[config.mk]
export PLATFORM = asap7
export DESIGN_NAME = level_trigger_multi
export DESIGN_NICKNAME = d
export VERILOG_FILES = /design/src/rtl/level_trigger_multi.sv
export SDC_FILE = /design/constraint.sdc
export NUM_CORES = 1
export LEC_CHECK = 0
export BUFFER_PORTS_ARGS = -buffer_cell BUFx2_ASAP7_75t_R
export CORE_AREA = 2.5 2.5 24.8 20.6
export CORNER = BC
export DETAILED_ROUTE_END_ITERATION = 12
export DIE_AREA = 0 0 27.3 23.1
export PLACE_DENSITY_LB_ADDON = 0.1
export SLEW_MARGIN = 20
export SYNTH_ARGS = -nofsm -noshare
export SYNTH_HDL_FRONTEND = slang
export SYNTH_SLANG_ARGS = --single-unit
[constraint.sdc]
# times in ps, capacitances in fF
create_clock -name stream_clk -period 540 [get_ports stream_clk]
set_clock_uncertainty 10 [all_clocks]
set_input_delay 81 -clock stream_clk [delete_from_list [all_inputs] [get_ports stream_clk]]
set_output_delay 81 -clock stream_clk [all_outputs]
set_load 2 [all_outputs]
[src/rtl/level_trigger_multi.sv]
// Multi-channel level trigger with per-channel hysteresis and holdoff.
// The block sits inline on an AXI4-Stream path and adds one register stage.
// Trigger flags leave on the same beat as the data that caused them.
module level_trigger_multi #(
    parameter int unsigned NUM_CH    = 2,
    parameter int unsigned CH_W      = 16,
    parameter int unsigned HOLDOFF_W = 16
) (
    input  logic                     stream_clk,
    input  logic                     resetn,
    output logic                     s_tready,
    input  logic                     s_tvalid,
    input  logic [NUM_CH*CH_W-1:0]   s_tdata,
    input  logic                     m_tready,
    output logic                     m_tvalid,
    output logic [NUM_CH*CH_W-1:0]   m_tdata,
    input  logic [NUM_CH*CH_W-1:0]   level,
    input  logic [NUM_CH*CH_W-1:0]   hyst,
    input  logic [HOLDOFF_W-1:0]     holdoff,
    output logic [NUM_CH-1:0]        trig_rising,
    output logic [NUM_CH-1:0]        trig_falling,
    output logic                     trig_any
);

    // Two guard bits keep L-h and L+h free of wrap for any L and h.
    localparam int unsigned EXT_W = CH_W + 2;

    typedef enum logic [1:0] {
        ST_MID   = 2'd0,
        ST_BELOW = 2'd1,
        ST_ABOVE = 2'd2
    } ch_state_t;

    logic              acc;
    logic [NUM_CH-1:0] trig_rise_c;
    logic [NUM_CH-1:0] trig_fall_c;

    // Ready whenever the output register is empty or being drained this cycle.
    assign s_tready = !m_tvalid || m_tready;
    assign acc      = s_tvalid && s_tready;

    for (genvar i = 0; i < NUM_CH; i++) begin : g_ch
        logic signed [EXT_W-1:0] x_e;
        logic signed [EXT_W-1:0] l_e;
        logic signed [EXT_W-1:0] h_e;
        logic signed [EXT_W-1:0] lo_e;
        logic signed [EXT_W-1:0] hi_e;
        ch_state_t               state_q;
        ch_state_t               state_d;
        logic [HOLDOFF_W-1:0]    cnt_q;
        logic [HOLDOFF_W-1:0]    cnt_d;
        logic                    rise_evt;
        logic                    fall_evt;
        logic                    rise_trig;
        logic                    fall_trig;

        assign x_e  = {{2{s_tdata[i*CH_W + CH_W - 1]}}, s_tdata[i*CH_W +: CH_W]};
        assign l_e  = {{2{level[i*CH_W + CH_W - 1]}}, level[i*CH_W +: CH_W]};
        assign h_e  = {2'b00, hyst[i*CH_W +: CH_W]};
        assign lo_e = l_e - h_e;
        assign hi_e = l_e + h_e;

        // Channel state and holdoff counter registers.
        always_ff @(posedge stream_clk or negedge resetn) begin
            if (!resetn) begin
                state_q <= ST_MID;
                cnt_q   <= '0;
            end else begin
                state_q <= state_d;
                cnt_q   <= cnt_d;
            end
        end

        // Hysteresis FSM, crossing events and holdoff; advances only on an accepted beat.
        always_comb begin
            state_d   = state_q;
            cnt_d     = cnt_q;
            rise_evt  = 1'b0;
            fall_evt  = 1'b0;
            rise_trig = 1'b0;
            fall_trig = 1'b0;
            if (acc) begin
                rise_evt  = (state_q == ST_BELOW) && (x_e >= l_e);
                fall_evt  = (state_q == ST_ABOVE) && (x_e <= l_e);
                rise_trig = rise_evt && (cnt_q == '0);
                fall_trig = fall_evt && (cnt_q == '0);

                if (x_e < lo_e) begin
                    state_d = ST_BELOW;
                end else if (x_e > hi_e) begin
                    state_d = ST_ABOVE;
                end else if (rise_evt || fall_evt) begin
                    state_d = ST_MID;
                end

                if (rise_trig || fall_trig) begin
                    cnt_d = holdoff;
                end else if (cnt_q != '0) begin
                    cnt_d = cnt_q - HOLDOFF_W'(1);
                end
            end
        end

        assign trig_rise_c[i] = rise_trig;
        assign trig_fall_c[i] = fall_trig;
    end

    // Output register stage: load on accept, clear valid and flags once drained.
    always_ff @(posedge stream_clk or negedge resetn) begin
        if (!resetn) begin
            m_tvalid     <= 1'b0;
            m_tdata      <= '0;
            trig_rising  <= '0;
            trig_falling <= '0;
            trig_any     <= 1'b0;
        end else if (acc) begin
            m_tvalid     <= 1'b1;
            m_tdata      <= s_tdata;
            trig_rising  <= trig_rise_c;
            trig_falling <= trig_fall_c;
            trig_any     <= |{trig_rise_c, trig_fall_c};
        end else if (m_tready) begin
            m_tvalid     <= 1'b0;
            trig_rising  <= '0;
            trig_falling <= '0;
            trig_any     <= 1'b0;
        end
    end

endmodule

-- After elaboration in Yosys (flattened, before gate mapping)
Index checks and enable logic that the tools add are counted.
- logic and storage cells: 76
- input port bits: 116
- bits in registers: 74
- output and inout bits: 39
- $add $sub $neg: 6
- equal/unequal tests: 4
- multiplexer cells: 20
- order comparisons: 8
- reductions and logical operators: 29
- operators by type and width (kind ; count):
    two-way mux 16 bit ; 4
    adder 16 x 17 -> 18 bit ; 2
    > comparator 16 x 18 -> 1 bit ; 2
    < comparator 16 x 18 -> 1 bit ; 2
    subtractor 16 x 17 -> 18 bit ; 2
    greater-or-equal comparator 16 bit ; 2
    less-or-equal comparator 16 bit ; 2
    logical NOT 16 bit ; 2
    nonzero test 16 bit ; 2
    subtractor 16 x 1 -> 16 bit (second input constant) ; 2
    two-way mux 2 bit ; 9
    logical AND 1 bit ; 9
    AND reduction 2 bit ; 4
    two-way mux 1 bit ; 7
    nonzero test 2 bit ; 3
    nonzero test 3 bit ; 2
    logical OR 1 bit ; 5
    equality test 2 x 1 -> 1 bit (second input constant) ; 2
    equality test 2 bit (second input constant) ; 2
    OR reduction 4 bit ; 1
    logical NOT 1 bit ; 1

-- Longest topological paths before layout
Gate-level depths: netlist (run 1).
- depth after elaboration: 6
- depth in mapped cells: 18
- depth with buffers taken out: 16

-- Worst setup path after synthesis (run 1)
OpenSTA, ideal clock, no wires.
- path type: input to register
- start point: in level[16]
- end point: reg g_ch[1].state_q[1]
- required time: 524.8 ps
- library setup time: 5.2 ps
- buffers on the path: 2
- cell stages on the path: 18
- setup slack: 84.8 ps
- arrival: 440.0 ps
- path through: BUFx3 > INVx2 > NAND2x1 > FAx1 > INVx1 > MAJx2 > AO221x1 > BUFx2 > AND3x1 > AO21x1 > XNOR2x2 > OR3x1 > OR4x1 > OA211x2 > OA33x2 > AO32x1 > OA21x2 > AO21x2
- cells in the longest elaborated chain, start to end: 5
- elaborated cells on any way between the ends: 13
- classes of those cells: 2 x add/sub; 4 x order compare; 2 x mux; 5 x reduce/logical
- ends and longest elaborated chain (item ; RTL line ; source):
    start: declaration ; 17 ; input logic [NUM_CH*CH_W-1:0] level,
    parallel branches: the longest is 5 deep, another holds subtractor 16 x 17 -> 18 bit ; n/a ;
    end signal: assignment ; 69 ; state_q <= state_d;
    end: declaration ; 48 ; ch_state_t state_q;
Several ways; the timed one is not identified.
A chain may end at the register's enable or synchronous reset.

-- Final worst setup path (run 1)
- start point: in hyst[17]
- end point: reg g_ch[1].state_q[1]
- cells in the longest elaborated chain, start to end: 4
- elaborated cells on any way between the ends: 8
- classes of those cells: 2 x add/sub; 2 x order compare; 2 x mux; 2 x reduce/logical
- ends and longest elaborated chain (item ; RTL line ; source):
    start: declaration ; 18 ; input logic [NUM_CH*CH_W-1:0] hyst,
    subtractor 16 x 17 -> 18 bit or adder 16 x 17 -> 18 bit (tied branches) ; 60, 61 ;
    < comparator 16 x 18 -> 1 bit or > comparator 16 x 18 -> 1 bit (tied branches) ; 88, 90 ;
    nonzero test 3 bit (no source line) or two-way mux 2 bit (tied branches) ; n/a ;
    AND reduction 2 bit (no source line) or two-way mux 2 bit (tied branches) ; n/a ;
Parallel ways exist; a longest one is shown, timed or not.

==> results.tsv, run 1 <==
metric	value	unit
CTS resizes	0	
critical path type	input port to flop	
Yosys top cell area share	17.8	%
final hold violations	0	
Avg WL per Cell	2.67	um
Post-synth top cells	152 x AO21x1, 140 x INVx1, 93 x XNOR2x2	
Area Growth Syn to Fin	9.76	%
Num CTS Buffers	9	
Vias	12900	
DRC Markers	0	
Die Area	631	um2
most numerous cell in the Yosys netlist	AO21x1	
largest net degree at the start of global routing	58	
critical-path cell list	BUFx2 -> INVx1 -> FAx1 -> AO211x2 -> AND5x1 -> OA21x2 -> OA21x2 -> XNOR2x2 -> AO21x1 -> OA211x2 -> OA21x2 -> OA31x2 -> OR2x2 -> AO32x1 -> OA21x2 -> AO21x2	
diode count	0	
root buffer cell	BUFx8	
TritonCTS clock tree	built	
first-pass GRT wire length	6.33	mm
TNS Setup	0	ps
CORE AREA	396	um2
placed insts	1590	
M2 Usage GRT	20.8	%
share of layout cells above drive strength 1	42.7	%
dpl ws	60.4	ps
fin crit period	440	ps
Final Max Slew Viols	0	
worst-skew pair later-pin latency	46	ps
Chip Width	27.3	um
Main synth FF type	DFFASRHQNx1	
M4 GRT Util	3.08	%
# clock sinks	74	
Post-DRT Antenna Nets	0	
Reg clk slew, reported paths	15	ps
CP endpoint kind	flop	
first-pass iteration count of the detailed router	4	
crit start category	input port	
async set or reset register ratio after synthesis	100	%
Power Density	5930	nW/um2
DRT iter0 DRCs	346	
slowest stage delay, CP	46	ps
vias per cell	8.02	
drt total wl	4.28	mm
fmax	2270	MHz
leakage power	0.107	uW
Req. time, crit path	569	ps
crit path max fanout	6	
fin nets	1590	
I/O pin count	155	
Tcrit/Tclk final	81.4	%
total of max-cap violations	0	
dominant cell type by area after synthesis	DFFASRHQNx1	
GRT overflow	0	
register area share after synthesis	17.8	%
CTS Hold Bufs	0	
fin cells	1606	
final setup vio count	0	
Mapped Area	157	um2
syn avg cell area	0.121	um2
M3 Track Usage GR	12.9	%
vias in the first global route	11100	
Tot Pwr	1020	uW
slew at the pin closest to its max-slew limit	208	ps
Slew HR	35.1	%
Port-buffer cells	154	
Worst VDD drop	0.00169	V
most area-consuming cells after synthesis	DFFASRHQNx1 18%, XNOR2x2 9.5%, AO21x1 8.5%, MAJx2 5.5%, AND3x1 4.9%	
H-tree lvl count	3	
worst path arrival time	468	ps
Cell variety after synth	46	
Yosys warning total	1	
CP most frequent cell	OA21x2	
Top Usage Layer GRT	M2	
gr usage total	7.96	%
RSZ-0062 raised after global routing	no	
Starting Density	39.7	%
GP Congestion	0.582	
worst min-delay path class	flop to flop	
row count	66	
slowest CP cell	FAx1	
final worst setup slack	100	ps
outcome	complete, no violations	
Synth Register Bits	74	
CTS Buffer Depth	2	
HPWL Detailed	3.46	mm
DIE HEIGHT	23.1	um
Cells after Synth	1303	
Post-CTS Setup Bufs	0	
[critical path, delay by kind of cell]
kind | cells | cell delay [ps]
compound gates | 10 | 211
xor+xnor | 1 | 26
fa+ha+maj | 1 | 46
buf+inv | 2 | 38
simple gates | 2 | 61
[layer usage]
metal	vias up	routed length, um
M4	108	407
M2	7250	1980
M6	0	0
M3	654	1700
M1	4873	-
M7	-	0
M5	0	189
[report_power, final]
part | switching, uW | total [uW] | internal, uW
registers | 26.4 | 243 | 216
logic | 290 | 595 | 305
clock network | 98.7 | 184 | 85.5
[kinds of logic (layout without fill, tap and decap cells)]
logic type,after synthesis,in the layout,share of synthesized area (%)
xor+xnor,135,135,13.8
flops,74,74,17.8
simple gates,383,383,22.4
compound gates,421,421,32.1
other cells,1,74,0.0278
buf+inv,218,316,7.62
fa+ha+maj,71,71,6.16
[cell usage in the layout, fill, tap and decap left out, types with 11 or more instances in the layout]
cell         netlist  layout
MAJx2             66      66
OA211x2           35      35
OAI22x1           11      11
OAI21x1           18      18
AOI21x1           35      35
NOR2x1            32      32
AOI22x1           12      12
XOR2x2            41      41
TIEHIx1            1      74
INVx1            140     140
AND3x1            88      88
OR4x1             14      14
AND4x1            21      21
AOI211x1          11      11
AO31x2            15      15
AO22x1            16      16
NAND2x1           52      52
DFFASRHQNx1       74      74
OA21x2            56      56
AND2x2            84      84
AO21x1           152     152
AO221x1           24      24
AO211x2           11      11
XNOR2x2           93      93
OR2x2             36      36
OR3x1             31      31
BUFx2             64     154
[state kept, by name, indices dropped and copies added (netlist names)]
signal	count
trig_any	1
m_tvalid	1
trig_rising	2
g_ch.cnt_q	32
trig_falling	2
m_tdata	32
g_ch.state_q	4
[stage by stage]
stage                     utilization, %  hold WS [ps]  area [um2]
final                               43.5          28.3         173
after global placement              42.9          27.9         170
after CTS                           43.5          28.5         173
after floorplan                        -          26.6         160
after global routing                43.5          29.0         173
after detailed placement            42.9          28.2         170
[worst paths after layout]
path                             startpoint                  to  slack (ps)  cells after the start
max                                hyst[17]  g_ch[1].state_q[1]         100                     16
min                        g_ch[1].cnt_q[4]    g_ch[1].cnt_q[4]          28                      1
max reg2reg                g_ch[1].cnt_q[0]    g_ch[1].cnt_q[2]         132                     12
min reg2reg                g_ch[1].cnt_q[4]    g_ch[1].cnt_q[4]          28                      1
max in group asynchronous            resetn         m_tdata[12]         378                      2
min in group asynchronous            resetn    g_ch[1].cnt_q[5]          63                      1
[cell type report]
cell class | instances | area, um2
inverters | 143 | 6.30
tie cells | 74 | 3.24
multi-input cells | 1010 | 117
clock buffers | 9 | 1.57
clock inverters | 7 | 0.919
flip-flops and latches | 74 | 28.1
fillers | 2146 | 224
repair buffers | 157 | 11.5
well taps | 132 | 3.85
No activity file was read; power rests on OpenSTA's default activity.
==> run 2: changes to the inputs <==
==> constraint.sdc (replaced) <==
# times in ps, capacitances in fF
create_clock -name stream_clk -period 380 [get_ports stream_clk]
set_clock_uncertainty 10 [all_clocks]
set_input_delay 57 -clock stream_clk [delete_from_list [all_inputs] [get_ports stream_clk]]
set_output_delay 57 -clock stream_clk [all_outputs]
set_load 2 [all_outputs]
==> run 2 against run 1 <==
Non-clock buffer count grew 174. Core utilization is 4.2 points higher. Critical path depth rose by 1. Routed wire length is 2.5% higher. Largest cell class unchanged. Hold slack got worse by 12 ps. Sequential power up 40%. Global-route usage grew 0.29 points. First-iteration DRC count down 20%. Highest routed layer unchanged. Worst setup slack worse by 94 ps. Via count is 4.6% higher.
==> results.tsv, run 2 (synthesis gave the netlist of run 1 again) <==
metric	value	unit	change
outcome	complete, no violations		
Worst VDD drop	0.00243	V	+43%
total of max-cap violations	0		unchanged
H-tree lvl count	3		unchanged
gr usage total	8.25	%	+0.29 points
Vias	13500		+4.6%
WL M3	1.77	mm	+4.0%
Port-buffer cells	154		unchanged
TNS Setup	0	ps	unchanged
FF-to-FF Start	g_ch[0].cnt_q[2]		
Tcrit/Tclk final	98.3	%	
vias in the first global route	12000		+8.0%
Req. time, crit path	411	ps	-158 ps
worst-skew pair later-pin latency	45	ps	about the same
CTS Buffer Depth	2		unchanged
Post-DRT Antenna Nets	0		unchanged
critical path type	input port to flop		
Final Instance Area	189	um2	+9.6%
CP endpoint kind	flop		
Num CTS Buffers	9		unchanged
CP startpoint	level[16]		
Reg clk slew, reported paths	13	ps	-2 ps
Fillers	2192		+2.1%
Area Growth Syn to Fin	20.3	%	
GP Congestion	0.592		+1.9%
Hold Worst Slack	16.1	ps	-12.2 ps
final setup vio count	0		unchanged
crit start category	input port		
share of layout cells above drive strength 1	49.3	%	+6.6 points
largest net degree at the start of global routing	43		-26%
TritonCTS clock tree	built		
first-pass GRT wire length	6.60	mm	+4.3%
Die Area	631	um2	unchanged
Starting Density	39.7	%	unchanged
worst min-delay path class	input port to flop		
crit path max fanout	3		-3
I/O pin count	155		unchanged
Avg WL per Cell	2.46	um	-7.6%
DRT M2 WL	2.01	mm	+1.3%
vias per cell	7.57		-5.6%
root buffer cell	BUFx8		
leakage power	0.120	uW	+13%
fin crit period	374	ps	
Final Max Slew Viols	0		unchanged
final hold violations	0		unchanged
highest metal used	M5		
diode count	0		unchanged
DIE HEIGHT	23.1	um	unchanged
Slew HR	53.1	%	+18 points
drt total wl	4.39	mm	+2.5%
RSZ-0062 raised after global routing	no		
commonest non-fill, non-tap cells in the layout	168 x BUFx3, 153 x BUFx2, 149 x AO21x1		
HPWL Detailed	3.66	mm	+6.0%
Power Density	8190	nW/um2	+38%
GRT overflow	0		unchanged
commonest non-fill, non-tap cell in the layout	BUFx3		
final core utilization	47.7	%	+4.2 points
wire length on M4	425	um	+4.4%
first-pass iteration count of the detailed router	4		unchanged
DRT iter0 DRCs	277		-20%
# clock sinks	74		unchanged
Tot Pwr	1550	uW	+51%
worst path arrival time	405	ps	-64 ps
fin nets	1764		+11%
DRC Markers	0		unchanged
biggest regs	g_ch.cnt_q x32, m_tdata x32, g_ch.state_q x4		
Chip Width	27.3	um	unchanged
row count	66		unchanged
slew at the pin closest to its max-slew limit	150	ps	-57.7 ps
DP Area	186	um2	+9.5%
fmax	2680	MHz	
CORE AREA	396	um2	unchanged
Hold Path Origin	holdoff[13]		
==> run 2: cell types whose count changed in the layout (fill, tap and decap cells not counted), moves of 3 or more <==
| cell | before | now |
|---|---|---|
| AO21x2 | 1 | 4 |
| BUFx6f | 0 | 10 |
| NAND2x2 | 0 | 3 |
| NAND2x1 | 52 | 49 |
| BUFx3 | 3 | 168 |
| AO21x1 | 152 | 149 |
==> run 2: metal layers <==
metal | up-vias | global-route usage (%)
M1 | 5221 | -
M2 | 7498 | 21.3
M3 | 653 | 13.7
M4 | 111 | 2.96
M5 | 0 | 2.50
M6 | 0 | 0
M7 | - | 0
==> run 2: per-stage QoR <==
stage | setup slack [ps] | cells
6_report | 6.32 | 1780
5_1_grt | 0.974 | 1780
4_1_cts | 1.86 | 1779
3_5_place_dp | -44.4 | 1763
3_3_place_gp | -39.5 | 1763
2_1_floorplan | -28.7 | 1376
==> run 2: critical path, cell delays in order <==
cell and delay (ps):
BUFx3 17, INVx8 6, NAND2x2 8, FAx1 14
INVx1 14, MAJx2 23, AO221x1 26, AND3x1 21
AO21x2 20, XNOR2x2 27, OR3x1 23, OR4x1 26
OA211x2 26, OA33x2 31, AO32x1 27, OA21x2 18
AO21x2 17
==> run 2: what timing repair did <==
| action | CTS | global route |
|---|---|---|
| resized for setup | 0 | 1 |
| hold buffers | 0 | 0 |
| setup buffers | 0 | 1 |
| endpoints found under the setup margin | 0 | 1 |
==> run 2: cell type report <==
| type | instances | area, um2 | share of cell area, % |
|---|---|---|---|
| multi-input combinational | 1010 | 118 | 62.2 |
| sequential | 74 | 28.1 | 14.8 |
| timing repair buffer | 331 | 27.3 | 14.4 |
| inverter | 143 | 6.40 | 3.38 |
| tap | 132 | 3.85 | 2.04 |
| tie | 74 | 3.24 | 1.71 |
| clock buffer | 9 | 1.57 | 0.833 |
| clock inverter | 7 | 1.14 | 0.601 |
==> run 2: power by group <==
group / internal [uW] / switching, uW
Clock: 122 / 140
Combinational: 509 / 437
Sequential: 307 / 32.6
==> run 2: worst paths after layout <==
path	to	slack, ps	depth (start not counted)
hold reg to reg	trig_falling[0]	28	1
hold / removal	g_ch[0].cnt_q[13]	16	3
setup reg to reg	g_ch[0].cnt_q[2]	18	13
setup / recovery	g_ch[1].state_q[1]	6	17
min in group asynchronous	g_ch[1].cnt_q[2]	28	1
max in group asynchronous	m_tdata[21]	245	2
==> run 3: changes to the inputs <==
--- a/config.mk
+++ b/config.mk
@@ -5,11 +5,12 @@
 export SDC_FILE = /design/constraint.sdc
 export NUM_CORES = 1
 export LEC_CHECK = 0
+export ABC_AREA = 1
 export BUFFER_PORTS_ARGS = -buffer_cell BUFx2_ASAP7_75t_R
-export CORE_AREA = 2.5 2.5 24.8 20.6
+export CORE_AREA = 2.5 2.5 32.5 17.8
 export CORNER = BC
 export DETAILED_ROUTE_END_ITERATION = 12
-export DIE_AREA = 0 0 27.3 23.1
+export DIE_AREA = 0 0 35 20.3
 export PLACE_DENSITY_LB_ADDON = 0.1
 export SLEW_MARGIN = 20
 export SYNTH_ARGS = -nofsm -noshare
==> run 3 against run 2 <==
Routed wire length fell by 1.2%. First-iteration DRC count fell by 59%. Critical path depth fell by 1. Register-to-register slack improved by 9.6 ps. Flip-flop and latch count did not move. Hold slack improved by 4.8 ps. Synthesized area rose by 13%. Core utilization fell by 3.3 points. Highest routed layer unchanged.
==> results.tsv, run 3 <==
metric	value	unit	change
GP Congestion	0.578		-2.5%
DRT iter0 DRCs	113		-59%
TritonCTS clock tree	built		
dominant cell type by area after synthesis	DFFASRHQNx1		
CTS Buffer Depth	2		unchanged
diode count	0		unchanged
fin nets	1971		+12%
Main synth FF type	DFFASRHQNx1		
first-pass iteration count of the detailed router	4		unchanged
commonest non-fill, non-tap cells in the layout	283 x INVx1, 204 x NAND2x1, 194 x NOR2x1		
biggest regs	g_ch.cnt_q x32, m_tdata x32, g_ch.state_q x4		
Hold Worst Slack	20.9	ps	+4.81 ps
DP Area	195	um2	+4.7%
critical path type	flop to flop		
Power Density	8820	nW/um2	+7.7%
I/O pin count	155		unchanged
DRC Markers	0		unchanged
crit start category	flop		
Tcrit/Tclk final	92.8	%	-5.5 points
slew at the pin closest to its max-slew limit	167	ps	+16.9 ps
share of layout cells above drive strength 1	28.7	%	-21 points
Slew HR	47.9	%	-5.3 points
Req. time, crit path	398	ps	-13 ps
Cell variety after synth	47		+2.2%
final hold violations	0		unchanged
Yosys warning total	1		unchanged
Post-synth top cells	283 x INVx1, 204 x NAND2x1, 194 x NOR2x1		
most area-consuming cells after synthesis	DFFASRHQNx1 16%, NAND2x1 10%, NOR2x1 9.5%, AOI21x1 9.4%, OAI21x1 8.6%		
Synth Register Bits	74		unchanged
register area share after synthesis	15.7	%	-2.1 points
worst-skew pair later-pin latency	43	ps	-2 ps
Cells after Synth	1631		+25%
Port-buffer cells	154		unchanged
GRT overflow	0		unchanged
TNS Setup	0	ps	unchanged
Yosys top cell area share	15.7	%	-2.1 points
row count	55		-17%
crit path max fanout	30		+27
slowest CP cell	DFFASRHQNx1		
highest metal used	M5		
CP endpoint kind	flop		
Avg WL per Cell	2.17	um	-12%
gr usage total	7.22	%	-1.0 points
first-pass GRT wire length	6.62	mm	+0.29%
total of max-cap violations	0		unchanged
Starting Density	40.1	%	+0.45 points
RSZ-0062 raised after global routing	no		
fmax	2830	MHz	+5.9%
leakage power	0.118	uW	-1.8%
fin crit period	353	ps	-20.9 ps
DRT M2 WL	1.73	mm	-14%
# clock sinks	74		unchanged
H-tree lvl count	3		unchanged
Fillers	2576		+18%
fin cells	1993		+12%
HPWL Detailed	3.78	mm	+3.2%
final setup vio count	0		unchanged
outcome	complete, no violations		
Mapped Area	178	um2	+13%
async set or reset register ratio after synthesis	100	%	unchanged
Worst VDD drop	0.00305	V	+26%
most numerous cell in the Yosys netlist	INVx1		
vias per cell	6.75		-11%
wire length on M4	208	um	-51%
worst path arrival time	371	ps	-34 ps
Num CTS Buffers	9		unchanged
worst min-delay path class	input port to flop		
vias in the first global route	12500		+4.6%
Area Growth Syn to Fin	10.8	%	
CP most frequent cell	NOR2x2		
CTS Hold Bufs	0		unchanged
drt total wl	4.33	mm	-1.2%
placed insts	1977		+12%
DIE HEIGHT	20.3	um	-12%
syn avg cell area	0.109	um2	-9.5%
Vias	13400		-0.29%
commonest non-fill, non-tap cell in the layout	INVx1		
CORE AREA	444	um2	+12%
root buffer cell	BUFx8		
CTS resizes	0		unchanged
Final Instance Area	197	um2	+4.4%
WL M3	2.15	mm	+22%
Reg clk slew, reported paths	16	ps	+3 ps
Final Max Slew Viols	0		unchanged
largest net degree at the start of global routing	45		+4.7%
slowest stage delay, CP	54	ps	+23 ps
Post-CTS Setup Bufs	0		unchanged
Chip Width	35	um	+28%
Post-DRT Antenna Nets	0		unchanged
critical-path cell list	NAND2x1 -> NOR2x2 -> AND2x4 -> NAND2x2 -> NOR2x2 -> AND3x4 -> AND4x2 -> AND3x4 -> NAND2x1 -> NOR2x2 -> AND2x4 -> INVx1 -> OAI21x1 -> BUFx6f -> AND2x2 -> AOI21x1		
Die Area	711	um2	+13%
Tot Pwr	1740	uW	+12%
[run 3: changes by cell type in the layout (fill, tap and decap cells not counted), moves of 40 or more]
cell,delta
MAJx2,-40
BUFx3,-147
OAI21x1,+113
NOR2x1,+162
XOR2x2,+52
XNOR2x2,-63
AO21x1,-62
NAND2x1,+155
AOI21x1,+109
AND3x1,-40
INVx1,+144
[run 3: worst paths after layout]
path	startpoint	to	slack, ps	cells past startpoint
max reg2reg	g_ch[1].cnt_q[0]	g_ch[1].cnt_q[12]	27	16
min reg2reg	g_ch[1].state_q[1]	g_ch[1].state_q[1]	29	1
min	holdoff[6]	g_ch[1].cnt_q[6]	21	3
max	g_ch[1].cnt_q[0]	g_ch[1].cnt_q[12]	27	16
max in group asynchronous	resetn	m_tdata[8]	242	2
min in group asynchronous	resetn	m_tdata[30]	28	1
[run 3: metal layers]
layer  vias up  GRT usage [%]
M1        5506              -
M2        7347           15.9
M3         445           15.2
M4         146           1.15
M5           0           2.61
M6           0              0
M7           -              0
[run 3: cell type report]
type	count	area (um2)	area share [%]
inverter	303	13.6	6.89
tap	138	4.02	2.04
multi-input combinational	1208	132	67.0
tie	74	3.24	1.64
sequential	74	28.1	14.2
clock inverter	5	0.671	0.340
timing repair buffer	180	13.8	6.99
clock buffer	11	1.72	0.871
[run 3: cells by family (layout without fill, tap and decap cells)]
family / count (synthesis) / in the layout / share of synthesized area (%)
compound gates: 424 / 424 / 26.6
xor+xnor: 124 / 124 / 11.2
fa+ha+maj: 31 / 31 / 2.49
buf+inv: 348 / 499 / 9.95
flops: 74 / 74 / 15.7
other cells: 1 / 74 / 0.0245
simple gates: 629 / 629 / 34.0
[run 3: critical path, delay by kind of cell, from the launching register on]
kind | cells | cell delay [ps]
and+or+nand+nor | 12 | 211
DFF | 1 | 54
buffers and inverters | 2 | 32
AOI/OAI and AO/OA | 2 | 18
[run 3: through the flow]
stage | worst slack [ps] | utilization (%)
after detailed placement | 7.38 | 43.9
after global routing | 15.9 | 44.4
after global placement | 8.88 | 43.9
after floorplan | 21.6 | -
after CTS | 29.7 | 44.4
final | 27.2 | 44.4
[run 3: where the power goes]
part           internal [uW]  total, uW  switching [uW]
combinational            483       1100             613
sequential               335        398            62.6
clock                    123        247             124
total                    941       1740             800
